## src/rtl/atp_txn_ctrl.sv

```systemverilog
// atp_txn_ctrl -- payment transaction controller for a QR-initiated bill
// payment terminal.
//
// Flow: IDLE -> DISPLAY (QR scanned, bill/balance latched) -> CHOOSE
// (split bill between account balance and an external method) ->
// BAL_DEBIT (balance covers everything) or METHOD/PAY_WAIT (external
// gateway, with retries on decline/timeout) -> SUCCESS (debit strobe)
// -> RECEIPT (optional) -> IDLE.
//
// Parameters:
//   AMT_W       width of amount / balance / debit values
//   TIMEOUT_CYC cycles a waiting state may persist without an event (>=2)
//   MAX_RETRY   retries allowed after a failed payment attempt (1..15)
//
// Optional feature macro: ATP_RECEIPT_EN
//   defined   : RECEIPT state (code 11) waits for prn_ack or timeout
//   undefined : SUCCESS returns straight to IDLE, receipt_req is 0,
//               prn_ack is ignored
//
// Ports:
//   clk, rst (async, active-low)
//   in : qr_valid, amount, balance, confirm, use_bal, cancel,
//        method_valid, method, pay_done, pay_ok, prn_ack
//   out: state, busy, ext_due, method_q, retry_cnt, txn_ok, txn_fail,
//        fail_code, debit_valid, bal_debit, ext_debit, receipt_req
//   All outputs are driven directly from registers.
module atp_txn_ctrl #(
  parameter int AMT_W       = 16,
  parameter int TIMEOUT_CYC = 1000,
  parameter int MAX_RETRY   = 3
) (
  input  logic             clk,
  input  logic             rst,
  input  logic             qr_valid,
  input  logic [AMT_W-1:0] amount,
  input  logic [AMT_W-1:0] balance,
  input  logic             confirm,
  input  logic             use_bal,
  input  logic             cancel,
  input  logic             method_valid,
  input  logic [1:0]       method,
  input  logic             pay_done,
  input  logic             pay_ok,
  input  logic             prn_ack,
  output logic [3:0]       state,
  output logic             busy,
  output logic [AMT_W-1:0] ext_due,
  output logic [1:0]       method_q,
  output logic [3:0]       retry_cnt,
  output logic             txn_ok,
  output logic             txn_fail,
  output logic [1:0]       fail_code,
  output logic             debit_valid,
  output logic [AMT_W-1:0] bal_debit,
  output logic [AMT_W-1:0] ext_debit,
  output logic             receipt_req
);

  localparam logic [3:0] ST_IDLE      = 4'd0;
  localparam logic [3:0] ST_DISPLAY   = 4'd1;
  localparam logic [3:0] ST_CHOOSE    = 4'd2;
  localparam logic [3:0] ST_BAL_DEBIT = 4'd3;
  localparam logic [3:0] ST_METHOD    = 4'd4;
  localparam logic [3:0] ST_PAY_WAIT  = 4'd6;
  localparam logic [3:0] ST_FAIL      = 4'd9;
  localparam logic [3:0] ST_SUCCESS   = 4'd10;
  localparam logic [3:0] ST_RECEIPT   = 4'd11;

  localparam logic [1:0] FC_CANCEL  = 2'd1;
  localparam logic [1:0] FC_TIMEOUT = 2'd2;
  localparam logic [1:0] FC_RETRY   = 2'd3;

  localparam int             TW       = $clog2(TIMEOUT_CYC);
  localparam logic [TW-1:0]  TMO_LAST = TW'(TIMEOUT_CYC - 1);
  localparam logic [3:0]     RETRY_MAX = 4'(MAX_RETRY);

  logic [3:0]       r_state;
  logic             r_busy;
  logic [AMT_W-1:0] r_amt_q;
  logic [AMT_W-1:0] r_bal_q;
  logic [AMT_W-1:0] r_ext_due;
  logic [AMT_W-1:0] r_bal_part;
  logic [1:0]       r_method_q;
  logic [3:0]       r_retry;
  logic [TW-1:0]    r_tmo_cnt;
  logic             r_txn_ok;
  logic             r_txn_fail;
  logic [1:0]       r_fail_code;
  logic             r_debit_valid;
  logic [AMT_W-1:0] r_bal_debit;
  logic [AMT_W-1:0] r_ext_debit;
  logic             r_receipt_req;

  logic [3:0]       w_state_nx;
  logic [AMT_W-1:0] w_amt_nx;
  logic [AMT_W-1:0] w_bal_nx;
  logic [AMT_W-1:0] w_ext_due_nx;
  logic [AMT_W-1:0] w_bal_part_nx;
  logic [1:0]       w_method_nx;
  logic [3:0]       w_retry_nx;
  logic             w_fail_set;
  logic [1:0]       w_fail_code_nx;
  logic             w_count;
  logic             w_tmo;
  logic             w_enter_succ;

`ifdef ATP_RECEIPT_EN
  localparam logic RCPT_EN = 1'b1;
`else
  localparam logic RCPT_EN = 1'b0;
  // prn_ack has no consumer when the receipt stage is built out.
  logic w_unused_prn_ack;
  assign w_unused_prn_ack = prn_ack;
`endif

  // Waiting states run the timeout counter; transient states do not.
  assign w_count = (r_state == ST_DISPLAY) || (r_state == ST_METHOD) ||
                   (r_state == ST_PAY_WAIT) ||
                   (RCPT_EN && (r_state == ST_RECEIPT));
  assign w_tmo   = w_count && (r_tmo_cnt == TMO_LAST);

  // Debit strobe fires on every entry into SUCCESS, from either path.
  assign w_enter_succ = (w_state_nx == ST_SUCCESS) && (r_state != ST_SUCCESS);

  // Next-state and datapath-next logic; priority cancel > event > timeout.
  always_comb begin
    w_state_nx     = r_state;
    w_amt_nx       = r_amt_q;
    w_bal_nx       = r_bal_q;
    w_ext_due_nx   = r_ext_due;
    w_bal_part_nx  = r_bal_part;
    w_method_nx    = r_method_q;
    w_retry_nx     = r_retry;
    w_fail_set     = 1'b0;
    w_fail_code_nx = r_fail_code;
    case (r_state)
      ST_IDLE: begin
        if (qr_valid) begin
          w_state_nx    = ST_DISPLAY;
          w_amt_nx      = amount;
          w_bal_nx      = balance;
          w_retry_nx    = 4'd0;
          w_ext_due_nx  = {AMT_W{1'b0}};
          w_bal_part_nx = {AMT_W{1'b0}};
        end else begin
          w_state_nx = ST_IDLE;
        end
      end
      ST_DISPLAY: begin
        if (cancel) begin
          w_state_nx     = ST_IDLE;
          w_fail_set     = 1'b1;
          w_fail_code_nx = FC_CANCEL;
        end else if (confirm) begin
          w_state_nx = ST_CHOOSE;
        end else if (w_tmo) begin
          w_state_nx     = ST_IDLE;
          w_fail_set     = 1'b1;
          w_fail_code_nx = FC_TIMEOUT;
        end else begin
          w_state_nx = ST_DISPLAY;
        end
      end
      ST_CHOOSE: begin
        if (cancel) begin
          w_state_nx     = ST_IDLE;
          w_fail_set     = 1'b1;
          w_fail_code_nx = FC_CANCEL;
        end else if (use_bal && (r_bal_q >= r_amt_q)) begin
          w_state_nx = ST_BAL_DEBIT;
        end else if (use_bal) begin
          // Balance is drained completely; gateway covers the remainder.
          w_state_nx    = ST_METHOD;
          w_ext_due_nx  = r_amt_q - r_bal_q;
          w_bal_part_nx = r_bal_q;
        end else begin
          w_state_nx    = ST_METHOD;
          w_ext_due_nx  = r_amt_q;
          w_bal_part_nx = {AMT_W{1'b0}};
        end
      end
      ST_BAL_DEBIT: begin
        w_state_nx    = ST_SUCCESS;
        w_bal_part_nx = r_amt_q;
        w_ext_due_nx  = {AMT_W{1'b0}};
      end
      ST_METHOD: begin
        if (cancel) begin
          w_state_nx     = ST_IDLE;
          w_fail_set     = 1'b1;
          w_fail_code_nx = FC_CANCEL;
        end else if (method_valid) begin
          w_state_nx  = ST_PAY_WAIT;
          w_method_nx = method;
        end else if (w_tmo) begin
          w_state_nx     = ST_IDLE;
          w_fail_set     = 1'b1;
          w_fail_code_nx = FC_TIMEOUT;
        end else begin
          w_state_nx = ST_METHOD;
        end
      end
      ST_PAY_WAIT: begin
        if (cancel) begin
          w_state_nx     = ST_IDLE;
          w_fail_set     = 1'b1;
          w_fail_code_nx = FC_CANCEL;
        end else if (pay_done) begin
          w_state_nx = pay_ok ? ST_SUCCESS : ST_FAIL;
        end else if (w_tmo) begin
          // A silent gateway counts as a failed attempt, not an abort.
          w_state_nx = ST_FAIL;
        end else begin
          w_state_nx = ST_PAY_WAIT;
        end
      end
      ST_FAIL: begin
        if (r_retry < RETRY_MAX) begin
          w_state_nx = ST_METHOD;
          w_retry_nx = r_retry + 4'd1;
        end else begin
          w_state_nx     = ST_IDLE;
          w_fail_set     = 1'b1;
          w_fail_code_nx = FC_RETRY;
        end
      end
      ST_SUCCESS: begin
        w_state_nx = RCPT_EN ? ST_RECEIPT : ST_IDLE;
      end
`ifdef ATP_RECEIPT_EN
      ST_RECEIPT: begin
        if (prn_ack || w_tmo) begin
          w_state_nx = ST_IDLE;
        end else begin
          w_state_nx = ST_RECEIPT;
        end
      end
`endif
      default: begin
        w_state_nx = ST_IDLE;
      end
    endcase
  end

  // State, latched transaction data and timeout counter.
  always_ff @(posedge clk or negedge rst) begin
    if (!rst) begin
      r_state    <= ST_IDLE;
      r_busy     <= 1'b0;
      r_amt_q    <= {AMT_W{1'b0}};
      r_bal_q    <= {AMT_W{1'b0}};
      r_ext_due  <= {AMT_W{1'b0}};
      r_bal_part <= {AMT_W{1'b0}};
      r_method_q <= 2'd0;
      r_retry    <= 4'd0;
      r_tmo_cnt  <= {TW{1'b0}};
    end else begin
      r_state    <= w_state_nx;
      r_busy     <= (w_state_nx != ST_IDLE);
      r_amt_q    <= w_amt_nx;
      r_bal_q    <= w_bal_nx;
      r_ext_due  <= w_ext_due_nx;
      r_bal_part <= w_bal_part_nx;
      r_method_q <= w_method_nx;
      r_retry    <= w_retry_nx;
      if (w_state_nx != r_state) begin
        r_tmo_cnt <= {TW{1'b0}};
      end else if (w_count) begin
        r_tmo_cnt <= r_tmo_cnt + {{(TW-1){1'b0}}, 1'b1};
      end else begin
        r_tmo_cnt <= {TW{1'b0}};
      end
    end
  end

  // Result pulses, failure cause and debit values.
  always_ff @(posedge clk or negedge rst) begin
    if (!rst) begin
      r_txn_ok      <= 1'b0;
      r_txn_fail    <= 1'b0;
      r_fail_code   <= 2'd0;
      r_debit_valid <= 1'b0;
      r_bal_debit   <= {AMT_W{1'b0}};
      r_ext_debit   <= {AMT_W{1'b0}};
      r_receipt_req <= 1'b0;
    end else begin
      r_txn_ok      <= w_enter_succ;
      r_debit_valid <= w_enter_succ;
      r_txn_fail    <= w_fail_set;
      r_fail_code   <= w_fail_code_nx;
      r_receipt_req <= RCPT_EN && (w_state_nx == ST_RECEIPT);
      if (w_enter_succ) begin
        r_bal_debit <= w_bal_part_nx;
        r_ext_debit <= w_ext_due_nx;
      end else begin
        r_bal_debit <= r_bal_debit;
        r_ext_debit <= r_ext_debit;
      end
    end
  end

  assign state       = r_state;
  assign busy        = r_busy;
  assign ext_due     = r_ext_due;
  assign method_q    = r_method_q;
  assign retry_cnt   = r_retry;
  assign txn_ok      = r_txn_ok;
  assign txn_fail    = r_txn_fail;
  assign fail_code   = r_fail_code;
  assign debit_valid = r_debit_valid;
  assign bal_debit   = r_bal_debit;
  assign ext_debit   = r_ext_debit;
  assign receipt_req = r_receipt_req;

endmodule

```

## config.mk

```make
export PLATFORM = asap7
export DESIGN_NAME = atp_txn_ctrl
export DESIGN_NICKNAME = d
export VERILOG_FILES = /design/src/rtl/atp_txn_ctrl.sv
export SDC_FILE = /design/constraint.sdc
export NUM_CORES = 1
export LEC_CHECK = 0
export BUFFER_PORTS_ARGS = -buffer_cell BUFx2_ASAP7_75t_R
export CORE_ASPECT_RATIO = 0.75
export CORE_MARGIN = 2
export CORE_UTILIZATION = 59
export CORNER = TC
export DETAILED_ROUTE_END_ITERATION = 8
export PLACE_DENSITY = 0.82
export SYNTH_ARGS = -nofsm -noshare
export SYNTH_HDL_FRONTEND = slang
export SYNTH_SLANG_ARGS = --single-unit
```

## constraint.sdc

```tcl
# times in ps, capacitances in fF
create_clock -name clk -period 555 [get_ports clk]
set_input_delay 55.5 -clock clk [delete_from_list [all_inputs] [get_ports clk]]
set_output_delay 55.5 -clock clk [all_outputs]
set_load 10 [all_outputs]
```

## asap7_excerpts/config.mk

```make
# From asap7/config.mk (excerpt)
# A value set with ?= is a default, which the design's own settings replace.
export DONT_USE_CELLS          = *x1p*_ASAP7* *xp*_ASAP7*
export DONT_USE_CELLS          += SDF* ICG*
export MIN_ROUTING_LAYER       ?= M2
export MIN_CLK_ROUTING_LAYER   ?= M4
export MAX_ROUTING_LAYER       ?= M7
```

## asap7_excerpts/tech.lef

```lef
# From asap7/lef/asap7_tech_1x_201209.lef (excerpt)
LAYER M2
  TYPE ROUTING ;
  DIRECTION HORIZONTAL ;
  WIDTH 0.018 ;
  PITCH 0.045 0.036 ;
END M2
LAYER M3
  TYPE ROUTING ;
  DIRECTION VERTICAL ;
  PITCH 0.036 ;
  WIDTH 0.018 ;
END M3
LAYER M4
  TYPE ROUTING ;
  DIRECTION HORIZONTAL ;
  PITCH 0.048 ;
  WIDTH 0.024 ;
END M4
LAYER M5
  TYPE ROUTING ;
  DIRECTION VERTICAL ;
  PITCH 0.048 ;
  WIDTH 0.024 ;
END M5
LAYER M6
  TYPE ROUTING ;
  DIRECTION HORIZONTAL ;
  PITCH 0.064 ;
  WIDTH 0.032 ;
END M6
LAYER M7
  TYPE ROUTING ;
  DIRECTION VERTICAL ;
  PITCH 0.064 ;
  WIDTH 0.032 ;
  TYPE ROUTING ;
  DIRECTION VERTICAL ;
END M7
# From asap7/lef/asap7sc7p5t_28_R_1x_220121a.lef (excerpt)
SITE asap7sc7p5t
  CLASS CORE ;
  SIZE 0.054 BY 0.270 ;
END asap7sc7p5t
```

## asap7_excerpts/setRC.tcl

```tcl
# From asap7/setRC.tcl (excerpt)
# Resistance in kohm and capacitance in fF, per um of wire. Final timing uses extracted values instead.
set_layer_rc -layer M2 -resistance 4.62311E-02 -capacitance 1.84542E-01
set_layer_rc -layer M3 -resistance 3.63251E-02 -capacitance 1.53955E-01
set_layer_rc -layer M4 -resistance 2.03083E-02 -capacitance 1.89434E-01
set_layer_rc -layer M5 -resistance 1.93005E-02 -capacitance 1.71593E-01
set_layer_rc -layer M6 -resistance 1.18619E-02 -capacitance 1.76146E-01
set_layer_rc -layer M7 -resistance 1.25311E-02 -capacitance 1.47030E-01
set_wire_rc -signal -resistance 3.23151E-02 -capacitance 1.73323E-01
set_wire_rc -clock -resistance 5.13971E-02 -capacitance 1.44549E-01
```

## asap7_excerpts/cells.lib

```liberty
/* An excerpt, not the whole library; the values are those that the flow read. It holds, for a
   selection of cell families, the type with the most total area after synthesis (run 1). Some cells
   of the worst setup path after layout (run 1) are included. Delay tables are given for some arcs
   of that path. Of an arc's conditions, only those that set its delay on the path are kept. Further
   tables are examples, with their first few index points only. All files have the units and
   conditions of the first. Everything else is left out. */
/* asap7/lib/NLDM/asap7sc7p5t_AO_RVT_TT_nldm_211120.lib.gz */
library (asap7sc7p5t_AO_RVT_TT_nldm_211120) {
  delay_model : table_lookup;
  capacitive_load_unit (1,ff);
  leakage_power_unit : "1pW";
  time_unit : "1ps";
  voltage_unit : "1V";
  nom_temperature : 25;
  nom_voltage : 0.7;
  operating_conditions (PVT_0P7V_25C) {
    process : 1;
    temperature : 25;
    voltage : 0.7;
  }
  cell (AO21x1_ASAP7_75t_R) {
    area : 0.08748;
    leakage_power () {
      value : 121.333;
    }
    pin (Y) {
      direction : output;
      function : "(A1 * A2) + (B)";
      max_capacitance : 46.08;
    }
    pin (A1) {
      direction : input;
      capacitance : 0.556025;
    }
    pin (A2) {
      direction : input;
      capacitance : 0.57002;
    }
    pin (B) {
      direction : input;
      capacitance : 0.570737;
    }
  }
}
/* asap7/lib/NLDM/asap7sc7p5t_SEQ_RVT_TT_nldm_220123.lib */
library (asap7sc7p5t_SEQ_RVT_TT_nldm_220123) {
  power_lut_template (passive_power_template_7x1) {
    variable_1 : input_transition_time;
  }
  cell (DFFASRHQNx1_ASAP7_75t_R) {
    area : 0.37908;
    leakage_power () {
      value : 288.555;
    }
    pin (QN) {
      direction : output;
      function : "IQN";
      max_capacitance : 46.08;
    }
    pin (CLK) {
      direction : input;
      capacitance : 0.462899;
      internal_power () {
        when : "(!D * !RESETN * !SETN * !QN)";
        rise_power (passive_power_template_7x1) {
          index_1 ("5, 10, 20");
          values ( \
            "0.267014, 0.264108, 0.259228" \
          );
        }
      }
    }
    pin (D) {
      direction : input;
      capacitance : 0.561679;
    }
    pin (RESETN) {
      direction : input;
      capacitance : 0.73979;
    }
    pin (SETN) {
      direction : input;
      capacitance : 1.07945;
    }
    ff (IQN,IQNN) {
      clear : "!SETN";
      clocked_on : "CLK";
      next_state : "!D";
      preset : "!RESETN";
    }
  }
}
/* asap7/lib/NLDM/asap7sc7p5t_SIMPLE_RVT_TT_nldm_211120.lib.gz */
library (asap7sc7p5t_SIMPLE_RVT_TT_nldm_211120) {
  lu_table_template (delay_template_7x7_x1) {
    variable_1 : input_net_transition;
    variable_2 : total_output_net_capacitance;
  }
  cell (AND2x2_ASAP7_75t_R) {
    area : 0.08748;
    leakage_power () {
      value : 149.786;
    }
    pin (Y) {
      direction : output;
      function : "(A * B)";
      max_capacitance : 92.16;
    }
    pin (A) {
      direction : input;
      capacitance : 0.483326;
    }
    pin (B) {
      direction : input;
      capacitance : 0.526322;
    }
  }
  cell (MAJx2_ASAP7_75t_R) {
    area : 0.13122;
    pin (Y) {
      direction : output;
      function : "(A * B) + (A * C) + (B * C)";
      max_capacitance : 92.16;
      timing () {
        related_pin : "C";
        timing_sense : positive_unate;
        timing_type : combinational;
        when : "(!A * B)";
        cell_fall (delay_template_7x7_x1) {
          index_1 ("5, 10, 20, 40, 80, 160, 320");
          index_2 ("1.44, 2.88, 5.76, 11.52, 23.04, 46.08, 92.16");
          values ( \
            "27.1026, 30.654, 36.5086, 46.7065, 65.8418, 103.434, 178.365", \
            "28.7274, 32.2831, 38.1369, 48.3379, 67.4714, 105.066, 179.999", \
            "31.6061, 35.1627, 41.0159, 51.2183, 70.3566, 107.958, 182.889", \
            "36.8218, 40.3671, 46.2383, 56.4334, 75.5673, 113.171, 188.101", \
            "44.6411, 48.3506, 54.463, 64.8294, 84.0649, 121.66, 196.604", \
            "55.4399, 59.5234, 65.8787, 76.5576, 95.9765, 133.694, 208.677", \
            "70.453, 75.0153, 81.9651, 93.1067, 112.764, 150.518, 225.639" \
          );
        }
      }
    }
    pin (A) {
      direction : input;
      capacitance : 0.597618;
    }
    pin (B) {
      direction : input;
      capacitance : 1.12771;
    }
    pin (C) {
      direction : input;
      capacitance : 0.95901;
    }
  }
  cell (NAND2x1_ASAP7_75t_R) {
    area : 0.08748;
    pin (Y) {
      direction : output;
      function : "(!A) + (!B)";
      max_capacitance : 46.08;
      timing () {
        related_pin : "A";
        timing_sense : negative_unate;
        timing_type : combinational;
        cell_rise (delay_template_7x7_x1) {
          index_1 ("5, 10, 20, 40, 80, 160, 320");
          index_2 ("0.72, 1.44, 2.88, 5.76, 11.52, 23.04, 46.08");
          values ( \
            "10.3771, 13.3413, 19.1228, 30.5845, 53.379, 98.8811, 189.833", \
            "12.0925, 15.154, 20.9162, 32.3863, 55.2153, 100.62, 191.583", \
            "15.7507, 18.7545, 24.5881, 36.0576, 58.8838, 104.254, 195.214", \
            "21.3315, 25.3203, 32.1452, 43.7216, 66.2966, 111.945, 202.613", \
            "29.1912, 34.8475, 43.9521, 58.3469, 81.6269, 126.7, 217.199", \
            "40.4332, 48.1528, 60.5689, 80.4883, 110.823, 157.212, 247.532", \
            "57.4361, 67.6185, 84.5849, 111.54, 153.242, 214.379, 309.309" \
          );
        }
      }
    }
    pin (A) {
      direction : input;
      capacitance : 0.990183;
    }
    pin (B) {
      direction : input;
      capacitance : 0.990331;
    }
  }
}
```

### Cells and area after synthesis (run 1), for the excerpt's cell types

Instances and area:

| cell type | number | area (µm²) |
|---|---|---|
| DFFASRHQNx1 | 121 | 45.869 |
| AND2x2 | 70 | 6.124 |
| AO21x1 | 62 | 5.424 |
| NAND2x1 | 51 | 4.461 |
| MAJx2 | 9 | 1.181 |
| types not in the excerpt (42) | 402 | 38.885 |
| total | 715 | 101.943 |

### Cell delays on the worst setup path of the routed design (run 1)

Loads are pin plus wire capacitance. Wire resistance can move a delay away from a plain table lookup.

| launch | value |
|---|---|
| path type | register to register |
| clock arrival at the launching flip-flop | 83.4 ps |

Arc by arc:

| cell type | timing arc | edge in and out | wire delay to the input (ps) | input transition (ps) | fanout | load capacitance (fF) | cell delay (ps) | arrival at the output (ps) |
|---|---|---|---|---|---|---|---|---|
| DFFASRHQNx1 | CLK to QN | rise to fall | 0.0 | 13.6 | 3 | 2.67 | 68.7 | 152.1 |
| INVx1 | A to Y | fall to rise | 0.2 | 37.1 | 2 | 2.73 | 26.3 | 178.6 |
| FAx1 | B to CON | rise to fall | 0.3 | 32.4 | 2 | 1.79 | 30.7 | 209.5 |
| MAJx2 | C to Y | fall to fall | 0.1 | 41.7 | 1 | 1.20 | 36.5 | 246.1 |
| MAJx2 | C to Y | fall to fall | 0.1 | 12.0 | 3 | 3.04 | 33.0 | 279.3 |
| AO221x1 | B2 to Y | fall to fall | 0.4 | 19.4 | 7 | 6.96 | 54.2 | 333.9 |
| AO21x2 | A1 to Y | fall to fall | 2.0 | 56.8 | 6 | 4.43 | 45.6 | 381.4 |
| AO21x1 | A2 to Y | fall to fall | 0.5 | 23.2 | 6 | 7.23 | 46.5 | 428.4 |
| NAND2x1 | A to Y | fall to rise | 0.4 | 55.5 | 13 | 11.28 | 68.9 | 497.7 |
| AO32x1 | B1 to Y | rise to rise | 4.8 | 116.2 | 2 | 1.42 | 49.5 | 552.1 |
| OA21x2 | A1 to Y | rise to rise | 0.2 | 22.5 | 1 | 0.75 | 24.8 | 577.1 |

| end of the path | value |
|---|---|
| arrival time | 577.1 ps |
| required time | 618.6 ps |
| path slack | 41.5 ps |

==> impl_metrics.json, run 1 <==
{
  "crit_required_ps": 619,
  "endpoint_class_of_the_critical_path": "flop",
  "worst_clock_skew_ps": 5.78,
  "postSynthCellCount": 715,
  "start_point_of_the_critical_path": "r_bal_q[1]$_DFFE_PN0P_",
  "core_region_area_um2": 167,
  "syn_avg_cell_area_um2": 0.143,
  "power.ir.vdd_worst_mv": 6.55,
  "drv_slew": 0,
  "cts_htree_levels": 4,
  "layout_common_cells": "121 x DFFASRHQNx1, 121 x TIEHIx1, 115 x BUFx2, 114 x INVx1, 70 x AND2x2",
  "cp_common_cell": "MAJx2",
  "grt.overflow.total": 0,
  "worstReg2RegStart": "r_bal_q[1]$_DFFE_PN0P_",
  "clock_network_fraction_of_design_power": 0.154,
  "maximum_count_of_clock_buffers_along_a_single_path": 2,
  "synth_warn": 1,
  "ys_top_cells_by_area": "DFFASRHQNx1 45%, AND2x2 6.0%, AO21x1 5.3%",
  "swShare": 0.454,
  "m3_wirelength_from_detailed_routing_mm": 1.02,
  "vias": 7513,
  "synth_async_sr_flop_share": 1.00,
  "route.layer.m2.wl_um": 815,
  "postCtsSetupRepairBufs": 0,
  "p_comb_frac": 0.588,
  "critPathTopFamily": "compound AO/OA/AOI/OAI gates",
  "rows": 41,
  "vias_per_cell": 7.27,
  "setup_viol": 0,
  "num-fill-cells": 806,
  "reg2reg_to": "ext_debit[10]$_DFFE_PN0P_",
  "timing.max_slew.rel_slack": 0.286,
  "critical_path_type": "flop to flop",
  "cts_buffers": 17,
  "postRouteWirelength_mm": 2.27,
  "dieWidth_um": 19.2,
  "area_growth_pct": 18.7,
  "drt_pass1_iterations": 6,
  "slowest_stage": "NAND2x1",
  "area_share_of_the_largest_cell_type_after_synthesis": 0.450,
  "tightest_slew_ps": 228,
  "die_h_um": 15.4,
  "n_antenna_cell": 0,
  "post_cts_resized": 0,
  "critical_path_peak_fanout": 13,
  "fmaxAchievable_mhz": 1950,
  "worst_skew_pair.late_latency_ps": 84,
  "hpwlAfterDp_mm": 1.74,
  "combined_area_of_the_multi_input_logic_cells_um2": 47.9,
  "worst-path-stages": 10,
  "initial_core_util": 0.609,
  "reg2reg_depth": 10,
  "fp.dieArea_um2": 295,
  "synth_top_flop_cell": "DFFASRHQNx1",
  "global_route.usage.total": 0.0920,
  "total_switching_power_mw": 0.847,
  "routedWlPerCell_um": 2.19,
  "cts.hold.buffers_added": 9,
  "largest_net_degree_at_the_start_of_global_routing": 68,
  "dpl.cell_count": 992,
  "flip_flop_and_latch_count_after_synthesis": 121,
  "finish.cell_count_without_fillers": 1033,
  "internal_power_mw": 1.02,
  "first_global_vias": 6517,
  "critical-path-max-stage-delay_ps": 69,
  "portion_of_the_post_synthesis_area_used_by_sequential_elements": 0.450,
  "worst_setup_path_start_kind": "flop",
  "failed_checks": "hold timing",
  "grt_pass1_wl_mm": 3.49,
  "design.final.nets": 984,
  "fin_setup_tns_ps": 0,
  "drc_errors": 0,
  "cts_root_buffer": "BUFx4",
  "crit_end": "ext_debit[10]$_DFFE_PN0P_",
  "static-leakage-power_nw": 85.2,
  "hold_path.class": "primary input to asynchronous set/reset pin",
  "yosys.area.top_type": "DFFASRHQNx1",
  "clkTransAtPathRegs_ps": 14,
  "layout_worst_path_cycle_share": 0.925,
  "layout-drive-gt1-share": 0.363,
  "cp.arrival_ps": 577,
  "hold_ws_ps": -0.180,
  "final-hold-violation-count": 2,
  "synth.cell_area_um2": 102,
  "drtIter0Drc": 299,
  "io_buffers": 106,
  "timing.reg2reg.setup_slack_ps": 42,
  "period_minus_slack_ps": 513,
  "power.density_nw_per_um2": 15400,
  "seq_power_share": 0.258,
  "cts_tree": "built",
  "gp_congestion": 0.589,
  "ioPinCount": 109,
  "number_of_buffer_and_inverter_instances_along_the_worst_setup_path": 1,
  "route.m4.wl_um": 365,
  "unrepaired_setup_endpoints_after_global_routing": "no",
  "clock_sink_count": 121,
  "cap_violations": 0,
  "chain_of_cells_forming_the_critical_path": "INVx1 -> FAx1 -> MAJx2 -> MAJx2 -> AO221x1 -> AO21x2 -> AO21x1 -> NAND2x1 -> AO32x1 -> OA21x2",
  "postRouteAntennaNets": 0,
  "number_of_distinct_library_cells_after_synthesis": 47,
  "register_area_um2": 45.9,
  "outcome": "finished, violations left"
}
cell usage after synthesis, types with 7 or more instances:
library cell,number
AND2x2,70
OA222x2,9
AO21x1,62
AND3x1,8
OAI21x1,8
BUFx2,32
AO22x2,7
OR2x2,7
AND3x2,7
AOI21x1,10
OR3x1,21
NOR2x1,22
AND4x1,8
AO22x1,12
NAND2x1,51
XNOR2x2,28
OAI22x1,10
INVx1,114
OA21x2,29
DFFASRHQNx1,121
MAJx2,9
AO32x1,12
state kept, by name, summed over array words and instances, names as in the netlist:
name / flops
txn_fail: 1
bal_debit: 16
r_bal_q: 16
r_tmo_cnt: 10
state: 4
ext_due: 16
retry_cnt: 4
method_q: 2
r_bal_part: 16
busy: 1
debit_valid: 1
r_amt_q: 16
fail_code: 2
ext_debit: 16
layer usage:
layer  part of all wire  vias to the layer above  GRT usage
M3                 0.45                      640      0.167
M1                    -                     2701          -
M6                    0                        0          0
M7                    0                        -          0
M4                 0.16                       83     0.0360
M5                0.026                        2     0.0203
M2                 0.36                     4087      0.231
through the flow:
step / setup WS (ps) / hold WS (ps) / cell area (µm²) / util / power, mW
3_5_place_dp: 61.0 / 55.1 / 115 / 0.687 / 1.57
6_report: 41.5 / -0.180 / 121 / 0.723 / 1.86
3_3_place_gp: 67.0 / 54.9 / 115 / 0.687 / 1.56
5_1_grt: 35.2 / 3.46 / 121 / 0.723 / 1.92
2_1_floorplan: 92.2 / 34.3 / 107 / - / 1.43
4_1_cts: 51.5 / 6.81 / 121 / 0.723 / 1.86
worst register-to-register path: stages, from the launching register on:
cell and delay [ps]:
DFFASRHQNx1 69, INVx1 26, FAx1 31, MAJx2 37, MAJx2 33, AO221x1 55
AO21x2 48, AO21x1 47, NAND2x1 69, AO32x1 54, OA21x2 25
how the worst min path moves through the flow:
stage	from	to	slack, ps	cells after the start
5_1_grt	amount[11]	r_amt_q[11]$_DFFE_PN0P_	3	3
6_report	rst	method_q[0]$_DFFE_PN0P_	-0.2	1
4_1_cts	rst	method_q[0]$_DFFE_PN0P_	7	1
2_1_floorplan	rst	bal_debit[0]$_DFFE_PN0P_	34	0
3_5_place_dp	r_bal_part[2]$_DFF_PN0_	r_bal_part[2]$_DFF_PN0_	55	1
3_3_place_gp	r_bal_part[2]$_DFF_PN0_	r_bal_part[2]$_DFF_PN0_	55	1
logic make-up after synthesis:
logic type	after synthesis	synth area share
AOI/OAI and AO/OA	183	0.208
xor gates and xnor gates	36	0.0571
adders and majority gates	11	0.0156
buffers and inverters	153	0.0792
DFF	121	0.450
other	2	0.000858
and+or+nand+nor	209	0.189
power groups by stage:
stage / clock network (mW) / logic [mW] / registers (mW)
after detailed placement: 0 / 1.09 / 0.485
final: 0.286 / 1.10 / 0.482
after CTS: 0.287 / 1.09 / 0.480
after floorplan: 0 / 0.974 / 0.457
after global placement: 0 / 1.08 / 0.482
after global routing: 0.297 / 1.13 / 0.488
final cells by class:
cell class	count	share of cell area
inverters	115	0.0417
well taps	82	0.0198
repair buffers	122	0.0755
clock inverters	8	0.00554
multi-input cells	439	0.396
tie cells	122	0.0441
flip-flops and latches	121	0.379
clock buffers	24	0.0381
Note: power is estimated with default switching activity, not from simulation.
==> run 2, diff against run 1 <==
==> config.mk (replaced) <==
export PLATFORM = asap7
export DESIGN_NAME = atp_txn_ctrl
export DESIGN_NICKNAME = d
export VERILOG_FILES = /design/src/rtl/atp_txn_ctrl.sv
export SDC_FILE = /design/constraint.sdc
export NUM_CORES = 1
export LEC_CHECK = 0
export BUFFER_PORTS_ARGS = -buffer_cell BUFx4_ASAP7_75t_R
export CELL_PAD_IN_SITES_DETAIL_PLACEMENT = 0
export CELL_PAD_IN_SITES_GLOBAL_PLACEMENT = 1
export CORE_ASPECT_RATIO = 0.75
export CORE_MARGIN = 2
export CORE_UTILIZATION = 47
export CORNER = TC
export DETAILED_ROUTE_END_ITERATION = 8
export PLACE_DENSITY = 0.81
export SKIP_LAST_GASP = 1
export SYNTH_ARGS = -nofsm -noshare
export SYNTH_HDL_FRONTEND = slang
export SYNTH_SLANG_ARGS = --single-unit
==> run 2 against run 1 <==
  * The flow now finishes without violations
  * Die area is 19% higher
  * Worst setup slack got worse by 9.0 ps
  * Critical path type unchanged
  * Sequential share of layout area fell by 0.95 points
  * First-iteration DRC count decreased by 41%
  * Largest cell class unchanged
  * Critical endpoint is now bal_debit[15]$_DFFE_PN0P_
  * Routed wire length increased by 4.0%
  * Sequential cell count did not move
  * Worst hold slack better by 7.2 ps
  * Largest power group unchanged
  * Sequential power is essentially flat
  * Cell count rose by 0.97%
  * Via count is 1.3% lower
  * Global-route usage shrank 1.1 points
  * Design area rose by 2.6%
==> impl_metrics.json, run 2 (same netlist as run 1, synthesis figures left out) <==
{
  "static-leakage-power_nw": 91.7,
  "num-fill-cells": 1111,
  "worst-path-stages": 12,
  "postRouteWirelength_mm": 2.36,
  "largest_net_degree_at_the_start_of_global_routing": 96,
  "hpwlAfterDp_mm": 1.82,
  "hold_path.class": "primary input to asynchronous set/reset pin",
  "drv_slew": 0,
  "chain_of_cells_forming_the_critical_path": "INVx1 -> AND2x2 -> FAx1 -> MAJx2 -> MAJx2 -> AO221x1 -> AO21x2 -> AO21x1 -> NAND3x2 -> INVx2 -> AND2x2 -> AO21x1",
  "highest-signal-layer": "M5",
  "worst_skew_pair.late_latency_ps": 84,
  "fmaxAchievable_mhz": 1910,
  "layout_common_cells": "121 x DFFASRHQNx1, 121 x TIEHIx1, 114 x INVx1, 107 x BUFx4, 70 x AND2x2",
  "combined_area_of_the_multi_input_logic_cells_um2": 47.9,
  "crit_required_ps": 630,
  "register_area_um2": 45.9,
  "number_of_buffer_and_inverter_instances_along_the_worst_setup_path": 2,
  "first_global_vias": 6553,
  "fin_setup_tns_ps": 0,
  "drtIter0Drc": 175,
  "global_route.usage.total": 0.0809,
  "grt_pass1_wl_mm": 3.64,
  "timing.reg2reg.setup_slack_ps": 33,
  "core_region_area_um2": 210,
  "vias_per_cell": 7.11,
  "vias": 7412,
  "finish.cell_count_without_fillers": 1043,
  "dpl.cell_count": 1003,
  "critical_path_peak_fanout": 21,
  "dieWidth_um": 21.0,
  "drt_pass1_iterations": 4,
  "timing.max_slew.rel_slack": 0.163,
  "critical-path-max-stage-delay_ps": 82,
  "layout-drive-gt1-share": 0.363,
  "route.layer.m2.wl_um": 956,
  "worst_clock_skew_ps": 5.17,
  "drc_errors": 0,
  "routedWlPerCell_um": 2.26,
  "clock_sink_count": 121,
  "cts_buffers": 17,
  "unrepaired_setup_endpoints_after_global_routing": "no",
  "swShare": 0.447,
  "fp.dieArea_um2": 352,
  "die_h_um": 16.8,
  "layout_worst_path_cycle_share": 0.941,
  "power.density_nw_per_um2": 15300,
  "cts_root_buffer": "BUFx4",
  "area_growth_pct": 21.7,
  "initial_core_util": 0.486,
  "total_switching_power_mw": 0.848,
  "cp.arrival_ps": 598,
  "seq_power_share": 0.255,
  "period_minus_slack_ps": 522,
  "n_antenna_cell": 0,
  "cts_tree": "built",
  "critPathTopFamily": "compound AO/OA/AOI/OAI gates",
  "power.ir.vdd_worst_mv": 3.99,
  "internal_power_mw": 1.05,
  "ioPinCount": 109,
  "reg2reg_depth": 12,
  "postCtsSetupRepairBufs": 0,
  "cap_violations": 0,
  "maximum_count_of_clock_buffers_along_a_single_path": 2,
  "clkTransAtPathRegs_ps": 15,
  "critical_path_type": "flop to flop",
  "io_buffers": 106,
  "route.m4.wl_um": 292,
  "rows": 46,
  "design.final.nets": 985,
  "postRouteAntennaNets": 0,
  "outcome": "finished, final reports clean",
  "grt.overflow.total": 0,
  "setup_viol": 0,
  "m3_wirelength_from_detailed_routing_mm": 1.04,
  "tightest_slew_ps": 268,
  "p_comb_frac": 0.599,
  "slowest_stage": "DFFASRHQNx1",
  "worst_setup_path_start_kind": "flop",
  "gp_congestion": 0.559,
  "endpoint_class_of_the_critical_path": "flop",
  "cts_htree_levels": 4,
  "final-hold-violation-count": 0,
  "clock_network_fraction_of_design_power": 0.146
}
==> run 2: changes by cell type in the layout (fill, tap and decap cells not counted), moves of 3 or more <==
cell,before,now
BUFx4,1,107
BUFx2,115,11
INVx4,2,6
INVx3,4,1
==> run 2: power groups by stage <==
stage / Clock [mW] / Combinational, mW / Sequential (mW)
after CTS: 0.279 / 1.14 / 0.482
after global routing: 0.288 / 1.18 / 0.491
after floorplan: 0 / 0.974 / 0.457
final: 0.276 / 1.14 / 0.483
after global placement: 0 / 1.12 / 0.485
after detailed placement: 0 / 1.13 / 0.487
==> run 2: routing by layer <==
metal / vias to the layer above / track usage
M1: 2701 / -
M2: 4088 / 0.205
M3: 550 / 0.143
M4: 73 / 0.0289
M5: 0 / 0.0208
M6: 0 / 0
M7: - / 0
==> run 2: layout make-up <==
type	count	share of cell area
Multi-Input combinational cell	439	0.386
Sequential cell	121	0.370
Timing Repair Buffer	123	0.0981
Tie cell	122	0.0430
Inverter	115	0.0407
Clock buffer	23	0.0349
Tap cell	92	0.0216
Clock inverter	8	0.00576
==> run 2: path summary, 6_finish.rpt <==
kind,start,endpoint
min,rst,ext_due[4]$_DFF_PN0_
min reg2reg,r_bal_part[2]$_DFF_PN0_,r_bal_part[2]$_DFF_PN0_
max,r_bal_q[0]$_DFFE_PN0P_,bal_debit[15]$_DFFE_PN0P_
max reg2reg,r_bal_q[0]$_DFFE_PN0P_,bal_debit[15]$_DFFE_PN0P_
max in group asynchronous,rst,ext_debit[7]$_DFFE_PN0P_
min in group clk,balance[2],r_bal_q[2]$_DFFE_PN0P_
==> run 2: per-stage QoR <==
step	utilization	instance area (µm²)	hold slack, ps	power (mW)	setup slack [ps]
after floorplan	-	107	34.3	1.43	92.2
after global placement	0.564	118	56.3	1.61	43.3
after detailed placement	0.564	118	55.9	1.62	40.8
after CTS	0.591	124	13.4	1.90	36.2
after global routing	0.591	124	6.82	1.96	14.0
final	0.591	124	7.03	1.90	32.5
==> run 2: what timing repair did <==
item	CTS	global route
hold buffers	9	0
endpoints found under the hold margin	9	0
gates resized for setup	0	0
==> run 3, diff against run 2 <==
--- a/config.mk
+++ b/config.mk
@@ -13,8 +13,11 @@
 export CORE_UTILIZATION = 47
 export CORNER = TC
 export DETAILED_ROUTE_END_ITERATION = 8
+export HOLD_SLACK_MARGIN = 6.0
 export PLACE_DENSITY = 0.81
+export RECOVER_POWER = 100
 export SKIP_LAST_GASP = 1
 export SYNTH_ARGS = -nofsm -noshare
 export SYNTH_HDL_FRONTEND = slang
 export SYNTH_SLANG_ARGS = --single-unit
+export TNS_END_PERCENT = 1
==> run 3 against run 2 <==
  * The run now ends with slew limit unresolved
  * Worst setup slack got worse by 3.2 ps
  * First-iteration DRC count fell by 1.7%
  * Critical path type unchanged
  * Clock skew hardly changed
  * Largest power group unchanged
  * Non-clock buffer count is the same
  * Design area shrank 1.7%
  * Count of clock-buffer cells in the layout did not move
  * Sequential power about the same
  * Global-route usage is the same
==> impl_metrics.json, run 3 (same netlist as run 1, synthesis figures left out) <==
{
  "failed_checks": "slew limit",
  "io_buffers": 106,
  "detailedPlace.worstSlack_ps": 40.8,
  "core_region_area_um2": 210,
  "hold_path.class": "primary input to flop",
  "smallest_setup_slack_after_layout_ps": 29.3,
  "critPathTopFamily": "compound AO/OA/AOI/OAI gates",
  "gp_congestion": 0.559,
  "drc_errors": 0,
  "cp.arrival_ps": 601,
  "initial_core_util": 0.486,
  "static-leakage-power_nw": 86.2,
  "power.density_nw_per_um2": 15200,
  "chain_of_cells_forming_the_critical_path": "INVx1 -> AND2x2 -> FAx1 -> MAJx2 -> MAJx2 -> AO221x1 -> AO21x1 -> AO21x1 -> NAND3x2 -> INVx2 -> AND2x2 -> AO21x1",
  "maximum_count_of_clock_buffers_along_a_single_path": 2,
  "postCtsSetupRepairBufs": 0,
  "critical_path_type": "flop to flop",
  "worst_skew_pair.late_latency_ps": 84,
  "slowest_stage": "DFFASRHQNx1",
  "critical_path_peak_fanout": 21,
  "fmaxAchievable_mhz": 1900,
  "crit_required_ps": 631,
  "outcome": "finished, violations left",
  "die_h_um": 16.8,
  "combined_area_of_the_multi_input_logic_cells_um2": 47.8,
  "setup_viol": 0,
  "n_antenna_cell": 0,
  "postRouteAntennaNets": 0,
  "worst_setup_path_start_kind": "flop",
  "register_area_um2": 45.9,
  "cp_common_cell": "AO21x1",
  "area_growth_pct": 19.7,
  "rows": 46,
  "unrepaired_setup_endpoints_after_global_routing": "no",
  "cts_tree": "built",
  "m3_wirelength_from_detailed_routing_mm": 1.04,
  "cap_violations": 0,
  "routedWlPerCell_um": 2.26,
  "hold_start": "balance[2]",
  "largest_net_degree_at_the_start_of_global_routing": 96,
  "layout_worst_path_cycle_share": 0.947,
  "fin_setup_tns_ps": 0,
  "vias_per_cell": 7.04,
  "ioPinCount": 109,
  "route.m4.wl_um": 295,
  "postRouteWirelength_mm": 2.36,
  "start_point_of_the_critical_path": "r_bal_q[0]$_DFFE_PN0P_",
  "period_minus_slack_ps": 526,
  "fp.dieArea_um2": 352,
  "power.ir.vdd_worst_mv": 3.97,
  "route.layer.m2.wl_um": 957,
  "tightest_slew_ps": 447,
  "timing.max_slew.rel_slack": -0.397,
  "worstReg2RegStart": "r_bal_q[0]$_DFFE_PN0P_",
  "global_route.usage.total": 0.0809,
  "number_of_buffer_and_inverter_instances_along_the_worst_setup_path": 2,
  "cts_htree_levels": 4,
  "clock_sink_count": 121,
  "layout-drive-gt1-share": 0.355,
  "grt.overflow.total": 0,
  "num-fill-cells": 1149,
  "layout_common_cells": "121 x DFFASRHQNx1, 121 x TIEHIx1, 114 x INVx1, 81 x BUFx2, 70 x AND2x2",
  "cts_buffers": 17,
  "design.final.nets": 985,
  "endpoint_class_of_the_critical_path": "flop",
  "grt_pass1_wl_mm": 3.64,
  "final-hold-violation-count": 0,
  "first_global_vias": 6553,
  "dieWidth_um": 21.0,
  "worst_clock_skew_ps": 5.17,
  "cts_root_buffer": "BUFx4",
  "hpwlAfterDp_mm": 1.82,
  "clkTransAtPathRegs_ps": 15,
  "drt_pass1_iterations": 4,
  "vias": 7342,
  "drv_slew": 96,
  "critical-path-max-stage-delay_ps": 82,
  "drtIter0Drc": 172
}
-- run 3: worst paths after layout --
check	to	slack (ps)	depth (start not counted)
max in group asynchronous	ext_debit[7]$_DFFE_PN0P_	275	2
min reg2reg	r_bal_part[2]$_DFF_PN0_	56	1
min in group asynchronous	ext_due[4]$_DFF_PN0_	58	1
min	r_bal_q[2]$_DFFE_PN0P_	15	3
max	bal_debit[15]$_DFFE_PN0P_	29	12
max reg2reg	bal_debit[15]$_DFFE_PN0P_	29	12
-- run 3: per-stage QoR --
| stage | hold WS, ps | utilization | std cells | total power, mW | instance area [µm²] |
|---|---|---|---|---|---|
| 6_report | 15.5 | 0.581 | 1043 | 1.85 | 122 |
| 3_5_place_dp | 55.9 | 0.564 | 1003 | 1.62 | 118 |
| 5_1_grt | 11.3 | 0.581 | 1043 | 1.92 | 122 |
| 2_1_floorplan | 34.3 | - | 835 | 1.43 | 107 |
| 3_3_place_gp | 56.3 | 0.564 | 1003 | 1.61 | 118 |
| 4_1_cts | 13.4 | 0.591 | 1043 | 1.90 | 124 |
-- run 3: final cells by class --
class,instances,area share
inverters,115,0.0414
flip-flops and latches,121,0.376
tie cells,122,0.0437
clock buffers,23,0.0355
well taps,92,0.0220
multi-input cells,439,0.392
repair buffers,123,0.0837
clock inverters,8,0.00586
-- run 3: worst reg2reg max path, stage delays in order, from the launching register on --
cell and delay, ps:
DFFASRHQNx1 82, INVx1 23, AND2x2 25, FAx1 22, MAJx2 36, MAJx2 32, AO221x1 36, AO21x1 37
AO21x1 50, NAND3x2 49, INVx2 60, AND2x2 44, AO21x1 22
-- run 3: where the power goes --
part / switching [mW] / internal [mW]
Combinational: 0.629 / 0.466
Sequential: 0.106 / 0.377
Clock: 0.110 / 0.166
-- run 3: what timing repair did --
item                                   in CTS  in global routing
hold buffers                                9                  0
endpoints found under the hold margin       9                  0
gates resized for setup                     0                  0
-- run 3: metal layers --
layer  vias to the layer above  track usage  part of all wire
M7                           -            0                 0
M1                        2701            -                 -
M5                           0       0.0208             0.028
M4                          71       0.0289              0.13
M3                         531        0.143              0.44
M2                        4039        0.205              0.41
M6                           0            0                 0
